File: config.mk
export PLATFORM = asap7
export DESIGN_NAME = card_shoe
export DESIGN_NICKNAME = d
export VERILOG_FILES = /design/src/rtl/card_shoe.sv
export SDC_FILE = /design/constraint.sdc
export NUM_CORES = 1
export LEC_CHECK = 0
export BUFFER_PORTS_ARGS = -buffer_cell BUFx4_ASAP7_75t_R
export CAP_MARGIN = 20
export CORE_ASPECT_RATIO = 0.9
export CORE_MARGIN = 1
export CORE_UTILIZATION = 64
export CORNER = WC
export CTS_BUF_LIST = BUFx4_ASAP7_75t_R BUFx8_ASAP7_75t_R
export DETAILED_ROUTE_END_ITERATION = 6
export PLACE_DENSITY = 0.89
export RECOVER_POWER = 100
export SYNTH_ARGS = -nofsm -noshare
export SYNTH_HDL_FRONTEND = slang
export SYNTH_SLANG_ARGS = --single-unit
export TNS_END_PERCENT = 20
File: constraint.sdc
# times in ps, capacitances in fF
create_clock -name clock -period 1340 [get_ports clock]
set_input_delay 335 -clock clock [delete_from_list [all_inputs] [get_ports clock]]
set_output_delay 335 -clock clock [all_outputs]
set_load 5 [all_outputs]
File: src/rtl/card_shoe.sv
// card_shoe: multi-deck card source that deals one card (1..13) per request
// without replacement. A free-running LFSR picks the starting rank; the search
// then walks upward (wrapping 13 -> 1) until it finds a rank with cards left.
module card_shoe #(
    parameter int          DECKS = 1,
    parameter logic [15:0] SEED  = 16'hACE1
) (
    input  logic       clock,
    input  logic       reset,
    input  logic       deal_req,
    input  logic       shuffle,
    output logic [3:0] card,
    output logic       card_valid,
    output logic       busy,
    output logic [8:0] cards_left,
    output logic       shoe_empty
);

    // A zero seed would lock the LFSR, so substitute the default.
    localparam logic [15:0] LFSR_INIT = (SEED == 16'h0000) ? 16'hACE1 : SEED;
    localparam logic [5:0]  RANK_FULL = 6'(4 * DECKS);
    localparam logic [8:0]  SHOE_FULL = 9'(52 * DECKS);

    typedef enum logic {
        IDLE,
        SEARCH
    } state_t;

    state_t      state, state_nxt;
    logic [15:0] lfsr;
    logic        lfsr_fb;
    logic [3:0]  rank, rank_nxt;
    logic [5:0]  cnt [0:15];   // only ranks 1..13 are ever addressed
    logic        do_refill;
    logic        do_take;

    // Map a 4-bit random value onto rank 1..13 (value mod 13, plus 1).
    function automatic logic [3:0] start_rank(input logic [3:0] v);
        return (v >= 4'd13) ? (v - 4'd13 + 4'd1) : (v + 4'd1);
    endfunction

    // Advance to the next rank, wrapping King back to Ace.
    function automatic logic [3:0] next_rank(input logic [3:0] r);
        return (r == 4'd13) ? 4'd1 : (r + 4'd1);
    endfunction

    assign lfsr_fb    = lfsr[15] ^ lfsr[13] ^ lfsr[12] ^ lfsr[10];
    assign busy       = (state == SEARCH);
    assign shoe_empty = (cards_left == 9'd0);

    // Control registers: FSM state, rank under examination and the LFSR.
    always_ff @(posedge clock or posedge reset) begin
        if (reset) begin
            state <= IDLE;
            rank  <= 4'd1;
            lfsr  <= LFSR_INIT;
        end else begin
            state <= state_nxt;
            rank  <= rank_nxt;
            lfsr  <= {lfsr[14:0], lfsr_fb};
        end
    end

    // Next-state logic: shuffle beats a simultaneous deal; an empty shoe drops requests.
    always_comb begin
        state_nxt = state;
        rank_nxt  = rank;
        do_refill = 1'b0;
        do_take   = 1'b0;
        case (state)
            IDLE: begin
                if (shuffle) begin
                    do_refill = 1'b1;
                end else if (deal_req && !shoe_empty) begin
                    rank_nxt  = start_rank(lfsr[3:0]);
                    state_nxt = SEARCH;
                end
            end
            SEARCH: begin
                if (cnt[rank] != 6'd0) begin
                    do_take   = 1'b1;
                    state_nxt = IDLE;
                end else begin
                    rank_nxt = next_rank(rank);
                end
            end
            default: state_nxt = IDLE;
        endcase
    end

    // Shoe contents and dealt-card outputs; card_valid pulses on the take edge.
    always_ff @(posedge clock or posedge reset) begin
        if (reset) begin
            for (int i = 0; i < 16; i++) begin
                cnt[i] <= (i >= 1 && i <= 13) ? RANK_FULL : 6'd0;
            end
            cards_left <= SHOE_FULL;
            card       <= 4'd0;
            card_valid <= 1'b0;
        end else begin
            card_valid <= do_take;
            if (do_refill) begin
                for (int i = 0; i < 16; i++) begin
                    cnt[i] <= (i >= 1 && i <= 13) ? RANK_FULL : 6'd0;
                end
                cards_left <= SHOE_FULL;
                card       <= 4'd0;
            end else if (do_take) begin
                cnt[rank]  <= cnt[rank] - 6'd1;
                cards_left <= cards_left - 9'd1;
                card       <= rank;
            end
        end
    end

endmodule
-- Word level (Yosys, flattened, before mapping)
Cells that the tools add are included.
W data, S select, Z words.
- flip-flop bits (word level): 131
- latch bits: 0
- bits in writable memories: 0
- ROM bits: 0
- bits of input ports: 4
- output and inout port bits: 16
- word-level logic and storage cells: 73
- memories kept: 0
- $add $sub $neg: 6
- multiply operators: 0
- div/mod/pow operators: 0
- $lt $le $gt $ge: 3
- equality and inequality tests: 4
- shift operators: 0
- multiplexer cells: 26
- bitwise gates (word level): 5
- reduce and logical (&&, ||, !) cells: 7
- operators with widths (cell ; number):
    $mux W96 ; 2
    $bwmux W96 ; 1
    $mux W4 ; 7
    $bmux W6 S4 ; 1
    $demux W6 S4 ; 1
    $mux W6 ; 3
    $mux W9 ; 2
    $add A4 B1 Y4 const B ; 3
    $logic_not A9 Y1 ; 1
    $sub A9 B1 Y9 const B ; 1
    $pmux W4 S2 ; 1
    $mux W1 ; 7
    $ne A2 B2 Y1 const B ; 3
    $reduce_bool A6 Y1 ; 1
    $sub A6 B1 Y6 const B ; 1
    $ge A5 B5 Y1 const B ; 1
    $lt A5 B1 Y1 const B ; 1
    $not A4 Y5 ; 1
    $eq A4 B4 Y1 const B ; 1
    $ge A4 B4 Y1 const B ; 1
    $sub A4 B4 Y4 const B ; 1
    $reduce_and A3 Y1 ; 1
    $xor A1 B1 Y1 ; 3
    $logic_and A1 B1 Y1 ; 2
    4 further kinds ; 4

-- Longest topological paths before layout
Gate-level depths: netlist (run 1).
- depth in word-level cells: 9
- mapped depth: 12
- depth with buffers taken out: 9

-- Least setup slack after synthesis (run 1)
Ideal clock, no wire load.
- path kind: register to output
- from: register cards_left[0]
- to: output port shoe_empty
- arrival time: 349.1 ps
- required time: 1005.0 ps
- setup slack: 655.9 ps
- cell stages (with the launch flop): 7
- path through: DFFASRHQNx1 AND3x1 AND2x2 AND3x1 AND2x2 AND3x1 BUFx2
- longest elaborated chain between the ends: 1
- RTL lines (item ; line ; text):
    start: declaration ; 15 ; output logic [8:0] cards_left,
    start signal: assignment ; 110 ; cards_left <= cards_left - 9'd1;
    $logic_not A9 Y1 ; 49 ; assign shoe_empty = (cards_left == 9'd0);
    end: declaration ; 16 ; output logic shoe_empty
Every way passes these cells.

-- Final worst setup path (run 1)
- from: register rank[1]
- to: register cnt[26] (netlist bit)
- longest elaborated chain between the ends: 8
- RTL lines (item ; line ; text):
    start: declaration ; 32 ; logic [3:0] rank, rank_nxt;
    start signal: assignment ; 59 ; rank <= rank_nxt;
    $not A4 Y5 (not written as such) * ; 80, 109 ;
    $bmux W6 S4, or another cell as far along ; 80, 109 ;
    $mux W6 (not written as such) or $logic_and A1 B1 Y1 (tied branches) ; 80, 109 ;
    $mux W6, on equally long branches ; 80, 109 ;
    $sub A6 B1 Y6, or another cell as far along ; 109 ; cnt[rank] <= cnt[rank] - 6'd1;
    $bwmux W96 or $mux W1 (tied branches) ; 109, 80 ;
    $mux W96 or $mux W1 (tied branches) ; 108, 70 ;
    $mux W96 or $reduce_bool A2 Y1 (tied branches) ; - ;
    end signal: indexed assignment ; 95 ; cnt[i] <= (i >= 1 && i <= 13) ? RANK_FULL : 6'd0;
    end signal: indexed assignment ; 104 ; cnt[i] <= (i >= 1 && i <= 13) ? RANK_FULL : 6'd0;
    end signal: indexed assignment ; 109 ;
    end: declaration ; 33 ; logic [5:0] cnt [0:15];
Mark *: on every way between the ends. The rest lies on a longest branch, timed or not. The select of a mux whose other input is x is not followed.
A chain may end at the register's enable or synchronous reset.

==> run_results.csv, run 1 <==
group,metric,value,unit
power_and_ir_drop,vdd_ir_drop_max,2.08,mV
critical_path,worstSetupStartpointType,"flop",
min_path,hp-class,"reg2reg",
global_route,grt_first_pass_wirelength,3480,um
outcome,violations,"capacitance limit, slew limit",
cts,cts_setup_buffers,0,
min_path,holdCritStartpoint,"lfsr[14]",
cts,clk_path_buf_depth,2,
route,first_pass_iters,4,
finish,fin_cells,960,
yosys,yosysWarnings,1,
finish,final_net_count,863,
place,dpl.hpwl,1450,um
route,drtIter0Drc,311,
min_path,min_path_cells,1,
floorplanning,initial_core_util,65.9,%
route,route.vias.total,7689,
timing,tightest_slew,766,ps
timing,timing.final.max_slew_violations,58,
timing,min_period,1060,ps
global_route,grt_pass1_vias,6565,
floorplanning,core_area,160,um2
finish,drive_above_1_share,26.5,%
cts,cts-root-buf,"BUFx4",
finish,final_util,72.6,%
route,wl_m3,1110,um
critical_path,worstPathArrival,1140,ps
yosys,synth_area,106,um2
timing,rsz0062_at_grt,"false",
timing,slew_headroom,-140,%
yosys,synth_seq_cells,131,
finish,diodes,0,
timing,fmax,944,MHz
finish,syn2layout_area_growth,10.2,%
floorplanning,die_area,221,um2
yosys,ys_types,36,
global_route,grt_max_degree,100,
power_and_ir_drop,p_leak,1250,nW
critical_path,reg2reg_from,"rank[1]",
timing,setup_slack,280,ps
critical_path,crit_fanout,99,
cts,insertion_delay,120,ps
timing,finalHoldViolCount,0,
route,wl_m2,709,um
cts,clkTransAtPathRegs,27,ps
power_and_ir_drop,powerDensity,3110,nW/um2
route,wl_m4,344,um
floorplanning,die_h,14.2,um
route,antenna_left,0,
critical_path,ff2ff_path_depth,10,
place,dpl_worst_slack,493,ps
timing,fin_skew,8.00,ps
cts,cts_tree,"built",
cts,cts_hold_buf,0,
place,placed_cells,928,
floorplanning,std_cell_rows,44,
timing,setup_viol,0,
critical_path,worstSetupStartpoint,"rank[1]",
cts,htree_levels,4,
route,wl_per_cell,2.30,um
cts,post_cts_resized,0,
critical_path,cp_data_required_time,1421,ps
critical_path,worstSetupPathType,"reg2reg",
timing,fin_setup_tns,0,ps
floorplanning,ioPinCount,20,
run,drv_cap,1,
yosys,synthCells,737,
cts,cts_buffers,17,
yosys,yosysSeqAreaShare,47.0,%
timing,finalCritPeriodShare,79.1,%
floorplanning,die-width,15.5,um
place,io_buffers,19,
outcome,status,"complete, but fails checks",
place,routabilityCongestion,0.582,
route,drcViolationCount,0,
critical_path,endpoint_kind,"flop",
route,vias_per_cell,8.01,
global_route,grt_usage,12.5,%
global_route,grt_overflow_total,0,
route,wl,2210,um
cts,clock_sinks,131,
yosys,avgSynthCellArea,0.143,um2
## per-stage QoR
| stage | hold WS, ps | area, um2 | total power, mW |
|---|---|---|---|
| 2_1_floorplan | 67.2 | 111 | 0.258 |
| 4_1_cts | 62.5 | 117 | 0.361 |
| 3_3_place_gp | 67.6 | 112 | 0.279 |
| 6_report | 62.0 | 116 | 0.362 |
| 5_1_grt | 64.3 | 116 | 0.372 |
| 3_5_place_dp | 67.8 | 112 | 0.282 |
## cells in the final DEF, fill, tap and decap left out, drive strengths merged
master     netlist  routed
TIEHI            1     131
AND2             6       6
AND3            67      67
CKINVDC          0       4
AO32             1       1
AND4             8       8
AO22             2       2
OA211           49      49
OAI22            1       1
XNOR2            8       8
INV             93     104
NAND3            4       4
AOI21           11      11
NOR2            20      20
OAI21           50      50
AO21            66      66
OR4             10      10
OR2             10      10
AOI211           3       3
OA21            53      53
OR3             27      27
BUF             53      43
NAND2           58      58
DFFASRHQN      131     131
XOR2             1       1
OA33             4       4
## Yosys cell counts
cell	n	area, um2
BUFx3	15	1.31
OR3x1	27	2.36
OA211x2	49	5.72
AOI21x1	11	1.28
OR4x1	10	1.02
AND2x2	6	0.525
AO32x1	1	0.117
BUFx4f	2	0.233
XNOR2x2	8	1.28
XOR2x2	1	0.160
AOI211x1	3	0.525
AO21x1	21	1.84
AO21x2	45	4.59
INVx2	3	0.175
OA33x2	4	0.583
BUFx6f	7	1.02
NAND3x2	1	0.292
OR2x2	10	0.875
NAND2x2	1	0.146
INVx3	1	0.0729
DFFASRHQNx1	131	49.7
OAI22x1	1	0.146
AND3x1	67	5.86
AND4x1	4	0.408
BUFx12f	1	0.262
NAND2x1	57	4.99
TIEHIx1	1	0.0437
NOR2x2	1	0.146
NOR2x1	19	1.66
OAI21x1	50	5.83
OA21x2	53	5.41
NAND3x1	3	0.481
INVx1	89	3.89
AO22x1	2	0.262
BUFx2	28	2.04
AND4x2	4	0.467
## metal layers
layer | up-vias | share of wire (%) | global-route usage (%)
M7 | - | 0 | 0
M6 | 0 | 0.14 | 0
M5 | 6 | 1.8 | 2.64
M4 | 64 | 16 | 3.24
M3 | 797 | 50 | 24.7
M2 | 4191 | 32 | 30.8
M1 | 2631 | - | -
## cell families (layout without fill, tap and decap cells)
kind of cell	Yosys count	after routing	synth area share (%)
AO/OA/AOI/OAI	240	240	24.9
XOR/XNOR	9	9	1.37
buffers and inverters	146	151	8.53
flip-flops	131	131	47.0
other	1	131	0.0414
AND/OR/NAND/NOR	210	210	18.2
## report_power, final
group	internal (mW)	total (mW)	switching, mW	leakage [nW]
clock	0.0382	0.0794	0.0411	79.7
combinational	0.0671	0.198	0.130	912
sequential	0.0763	0.0844	0.00777	261
total	0.182	0.362	0.179	1250
## layout make-up
| class | instances | area [um2] |
|---|---|---|
| sequential | 131 | 49.7 |
| multi-input combinational | 459 | 46.6 |
| fill | 739 | 43.9 |
| tie | 131 | 5.73 |
| inverter | 93 | 4.11 |
| clock buffer | 17 | 2.90 |
| tap | 88 | 2.57 |
| timing repair buffer | 26 | 2.51 |
| clock inverter | 15 | 2.33 |
## worst max-delay path: stages (launching register included)
cell	delay, ps
DFFASRHQNx1	86
BUFx5	138
INVx1	89
AND3x1	45
OR4x1	68
NAND3x1	113
AND4x1	148
AO21x1	99
INVx1	117
AND4x1	82
AOI21x1	25
## flip-flops by register name, summed over array words and instances, names as in the netlist
register    cells
lfsr           16
cnt            96
rank            4
card_valid      1
cards_left      9
busy            1
card            4
## final timing paths
kind                       slack, ps        to
max                              280   cnt[26]
min                               62  lfsr[15]
max reg2reg                      280   cnt[26]
min reg2reg                       62  lfsr[15]
max in group asynchronous        438   cnt[26]
min in group asynchronous        441   cnt[23]
Power figures use the tool's default switching activity.
==> run 2: changes to the inputs <==
ABC_AREA = 1   (was not set)
CORE_UTILIZATION = 58   (was 64)
PLACE_DENSITY = 0.85   (was 0.89)
clock period = 910 ps   (was 1340 ps; I/O delays follow)
==> run_results.csv, run 2 <==
group,metric,value,unit
power_and_ir_drop,powerDensity,4970,nW/um2
cts,htree_levels,4,
finish,seq_area,49.7,um2
yosys,yosysMostFrequentCell,"DFFASRHQNx1",
finish,fillCellCount,1031,
floorplanning,die_area,274,um2
power_and_ir_drop,power.internal,265,uW
route,wl_per_cell,2.19,um
yosys,synthCells,868,
critical_path,r2r_slack,45,ps
yosys,synthTopCellsByArea,"DFFASRHQNx1, OAI21x1, NAND3x1, NOR2x1, NAND2x1",
floorplanning,die-width,17.3,um
critical_path,r2r-end,"cnt[88]",
power_and_ir_drop,power_switching,403,uW
finish,final_cell_mix,"DFFASRHQNx1, TIEHIx1, NOR2x1, OAI21x1, INVx1",
route,antenna_left,0,
min_path,hp-class,"reg2reg",
yosys,synth_seq_cells,131,
finish,largest_registers,"cnt x96, lfsr x16, cards_left x9",
yosys,synth_top_area_cell,"DFFASRHQNx1",
global_route,grt_max_degree,68,
power_and_ir_drop,power_frac_seq,18.5,%
cts,cts_setup_buffers,0,
yosys,ys_async_sr_fraction,100,%
global_route,grt_overflow_total,0,
yosys,ys_types,33,
route,route.vias.total,8083,
min_path,whs_endpoint,"lfsr[10]",
finish,drive_above_1_share,12.0,%
power_and_ir_drop,switching_share,60.3,%
floorplanning,core_area,206,um2
power_and_ir_drop,comb_power_share,64.4,%
timing,finalHoldViolCount,0,
outcome,status,"complete, but fails checks",
yosys,synth_area,123,um2
outcome,violations,"capacitance limit, slew limit",
critical_path,crit_fanout,36,
timing,min_period,865,ps
timing,slew_headroom,-217,%
yosys,ys.flop_type,"DFFASRHQNx1",
critical_path,worstSetupStartpointType,"flop",
timing,tightest_slew,1015,ps
global_route,grt_first_pass_wirelength,3850,um
floorplanning,ioPinCount,20,
route,wl,2460,um
cts,insertion_delay,120,ps
power_and_ir_drop,power.total,669,uW
yosys,avgSynthCellArea,0.141,um2
cts,cts_hold_buf,0,
finish,syn2layout_area_growth,9.78,%
global_route,grt_usage,11.3,%
power_and_ir_drop,p_leak,1320,nW
critical_path,reg2reg_from,"rank[0]",
finish,multiInputGateArea,62.4,um2
cts,cts_buffers,17,
finish,regMostFlops,"cnt",
timing,setup_viol,0,
run,drv_cap,1,
power_and_ir_drop,pwr-share-clk,17.1,%
route,drcViolationCount,0,
cts,cts-root-buf,"BUFx4",
cts,clkTransAtPathRegs,26,ps
place,io_buffers,19,
timing,fmax,1160,MHz
timing,rsz0062_at_grt,"false",
finish,largest_reg_flops,96,
route,vias_per_cell,7.20,
min_path,min_path_cells,1,
critical_path,worstSetupPathType,"reg2reg",
yosys,netlist.area_leader.share,40.5,%
yosys,synth_common_cells,"DFFASRHQNx1, OAI21x1, NOR2x1, INVx1, NAND2x1",
timing,fin_skew,11.0,ps
finish,diodes,0,
global_route,grt_pass1_vias,7231,
yosys,yosysWarnings,1,
critical_path,worstPathArrival,949,ps
cts,post_cts_resized,0,
power_and_ir_drop,vdd_ir_drop_max,4.33,mV
cts,clk_path_buf_depth,2,
place,routabilityCongestion,0.589,
critical_path,endpoint_kind,"flop",
min_path,holdCritStartpoint,"lfsr[9]",
place,dpl.hpwl,1790,um
cts,cts_tree,"built",
cts,clock_sinks,131,
critical_path,ff2ff_path_depth,14,
route,first_pass_iters,4,
floorplanning,die_h,15.8,um
finish,final_net_count,1014,
timing,finalCritPeriodShare,95.0,%
floorplanning,initial_core_util,59.5,%
timing,timing.final.max_slew_violations,68,
yosys,yosysSeqAreaShare,40.5,%
route,drtIter0Drc,122,
floorplanning,std_cell_rows,50,
timing,fin_setup_tns,0,ps
critical_path,cp_data_required_time,994,ps
[run 2: changes by cell type after synthesis, moves of 9 or more]
| cell | delta |
|---|---|
| NAND3x1 | +72 |
| NAND2x1 | +50 |
| XOR2x2 | +9 |
| OR4x1 | -10 |
| INVx1 | +24 |
| AO21x2 | -45 |
| NOR2x1 | +102 |
| OR3x1 | -21 |
| AND3x1 | -56 |
| OA211x2 | -48 |
| OAI21x1 | +73 |
| AOI21x1 | +31 |
| OA21x2 | -49 |
[run 2: cells by family after synthesis]
family / Yosys count / synth area share (%)
other cells: 1 / 0.0357
buf+inv: 171 / 8.54
compound gates: 203 / 19.3
simple gates: 352 / 30.4
flops: 131 / 40.5
xor+xnor: 10 / 1.31
[run 2: layer usage]
layer | GRT usage, % | routed length, um | vias up | part of all wire, %
M7 | 0 | 0 | - | 0
M6 | 0 | 2 | 0 | 0.081
M5 | 2.14 | 37 | 2 | 1.5
M4 | 2.69 | 318 | 37 | 13
M3 | 23.0 | 1250 | 558 | 51
M2 | 27.2 | 852 | 4569 | 35
M1 | - | - | 2917 | -
[run 2: power by group through the flow]
stage / combinational (mW) / clock (mW) / sequential [mW]
final: 0.431 / 0.114 / 0.124
after global routing: 0.447 / 0.120 / 0.125
after CTS: 0.433 / 0.115 / 0.124
after detailed placement: 0.432 / 0 / 0.126
after global placement: 0.429 / 0 / 0.126
after floorplan: 0.393 / 0 / 0.121
[run 2: final cells by class]
class | instances | share of cell area (%)
Clock buffer | 20 | 2.49
Timing Repair Buffer | 44 | 2.97
Inverter | 120 | 4.06
Multi-Input combinational cell | 565 | 46.3
Sequential cell | 131 | 36.9
Tie cell | 131 | 4.25
Tap cell | 100 | 2.16
Clock inverter | 12 | 0.877
[run 2: worst max-delay path by stage]
stage	from	endpoint	slack [ps]	cells after the start
after global placement	rank[0]	rank[1]	114	15
final	rank[0]	cnt[88]	45	14
after global routing	rank[0]	cnt[8]	35	13
after detailed placement	rank[0]	rank[1]	108	14
after CTS	rank[0]	rank[1]	104	14
after floorplan	reset	cards_left[2]	250	1
[run 2: through the flow]
step | utilization [%] | cell area [um2] | instances | setup slack [ps] | hold WS [ps]
after global placement | 63.3 | 130 | 1091 | 114 | 67.6
after CTS | 65.4 | 135 | 1123 | 104 | 61.9
after detailed placement | 63.3 | 130 | 1091 | 108 | 68.7
final | 65.3 | 135 | 1123 | 45.1 | 61.5
after floorplan | - | 128 | 998 | 250 | 67.2
after global routing | 65.3 | 135 | 1123 | 34.8 | 62.5
[run 2: worst max-delay path: stages (launching register included)]
cell and delay, ps:
DFFASRHQNx1 115, BUFx2 72, NOR2x1 100, NAND2x1 26, AND2x2 40, NAND2x1 17
NAND2x1 24, NOR2x1 50, NOR2x2 44, NAND2x2 38, OAI21x1 35, INVx5 77
BUFx3 102, NAND3x1 30, NAND2x1 30
==> run 3: changes to the inputs <==
ABC_AREA = 0   (was 1)
==> run_results.csv, run 3 (synthesis results as in run 1) <==
group,metric,value,unit
outcome,status,"complete, no violations",
finish,final_util,65.3,%
min_path,hp-class,"reg2reg",
global_route,grt_first_pass_wirelength,3380,um
route,wl_m2,754,um
timing,rsz0062_at_grt,"false",
finish,drive_above_1_share,27.9,%
global_route,grt_usage,11.2,%
finish,largest_registers,"cnt x96, lfsr x16, cards_left x9",
timing,slew_headroom,9.10,%
critical_path,cp_data_required_time,990,ps
floorplanning,die-width,16.2,um
timing,fin_setup_tns,0,ps
power_and_ir_drop,vdd_ir_drop_max,3.15,mV
critical_path,endpoint_kind,"flop",
floorplanning,die_area,240,um2
cts,insertion_delay,119,ps
cts,htree_levels,4,
finish,syn2layout_area_growth,11.4,%
place,routabilityCongestion,0.609,
floorplanning,die_h,14.8,um
floorplanning,ioPinCount,20,
timing,min_period,833,ps
route,first_pass_iters,4,
timing,setup_slack,76.7,ps
critical_path,worstPathArrival,913,ps
finish,diodes,0,
global_route,grt_max_degree,85,
finish,fillCellCount,915,
timing,finalCritPeriodShare,91.6,%
cts,cts_buffers,17,
critical_path,slowest_delay,115,ps
critical_path,crit_chain,"BUFx2, INVx1, AND3x1, OR4x1, NAND3x2, AND4x2, AO21x2, INVx3, AND4x2, AOI21x1",
timing,fin_skew,9.51,ps
timing,tightest_slew,291,ps
cts,cts_setup_buffers,0,
run,drv_cap,0,
finish,regMostFlops,"cnt",
timing,setup_viol,0,
route,wl_m4,304,um
finish,multiInputGateArea,46.9,um2
cts,clock_sinks,131,
critical_path,crit_slowest_cell,"BUFx2",
cts,cts_hold_buf,0,
global_route,grt_pass1_vias,6366,
place,dpl.hpwl,1400,um
finish,final_cell_mix,"DFFASRHQNx1, TIEHIx1, INVx1",
finish,final_net_count,867,
timing,timing.final.max_slew_violations,0,
critical_path,crit_fanout,31,
finish,seq_area,49.7,um2
place,dpl_worst_slack,139,ps
floorplanning,initial_core_util,58.6,%
floorplanning,core_area,180,um2
route,wl,2130,um
route,vias_per_cell,7.70,
route,wl_per_cell,2.19,um
cts,post_cts_resized,0,
global_route,grt_overflow_total,0,
route,drcViolationCount,0,
place,io_buffers,19,
power_and_ir_drop,powerDensity,4540,nW/um2
critical_path,cpMostUsedCell,"AND4x2",
timing,finalHoldViolCount,0,
cts,cts-root-buf,"BUFx4",
cts,clk_path_buf_depth,2,
finish,largest_reg_flops,96,
route,wl_m3,1030,um
cts,clkTransAtPathRegs,29,ps
cts,cts_tree,"built",
critical_path,worstSetupStartpointType,"flop",
timing,fmax,1200,MHz
critical_path,worstSetupPathType,"reg2reg",
timing,holdWs,61.3,ps
route,drtIter0Drc,269,
route,route.vias.total,7469,
route,antenna_left,0,
floorplanning,std_cell_rows,47,
power_and_ir_drop,p_leak,1270,nW
## run 3: path summary, 6_finish.rpt
| path | start | to | slack (ps) | cells after the start |
|---|---|---|---|---|
| hold / removal | lfsr[5] | lfsr[6] | 61 | 1 |
| setup reg to reg | rank[1] | cnt[26] | 77 | 10 |
| min in group asynchronous | reset | cnt[65] | 142 | 2 |
| max in group asynchronous | reset | cnt[38] | 452 | 3 |
| hold reg to reg | lfsr[5] | lfsr[6] | 61 | 1 |
| setup / recovery | rank[1] | cnt[26] | 77 | 10 |
## run 3: critical path, delay by kind of cell, from the launching register on
kind	cells	cell delay (ps)
buffers and inverters	3	244
flip-flops	1	90
AND/OR/NAND/NOR	5	356
AO/OA/AOI/OAI	2	96
## run 3: routing by layer
metal	vias to the layer above	part of all wire [%]	track usage, %
M6	0	0.094	0
M4	47	14	3.01
M5	2	1.7	2.55
M3	622	48	21.3
M1	2638	-	-
M7	-	0	0
M2	4160	35	28.3
## run 3: power breakdown
group | internal, mW | leakage, nW | switching (mW)
Clock | 0.0582 | 85.0 | 0.0637
Sequential | 0.112 | 261 | 0.0117
Combinational | 0.101 | 924 | 0.187
Total | 0.271 | 1270 | 0.263
## run 3: final cells by class
type / instances / share of cell area, %
clock buffer: 17 / 2.46
clock inverter: 15 / 2.39
inverter: 93 / 3.58
multi-input combinational: 459 / 39.8
sequential: 131 / 42.2
tap: 94 / 2.33
tie: 131 / 4.87
timing repair buffer: 30 / 2.38
## run 3: metrics by stage
step	instance area, um2	cells	total power [mW]
after global placement	112	938	0.409
after detailed placement	112	938	0.409
after CTS	118	970	0.531
final	118	970	0.535
after global routing	118	970	0.553
after floorplan	111	867	0.379
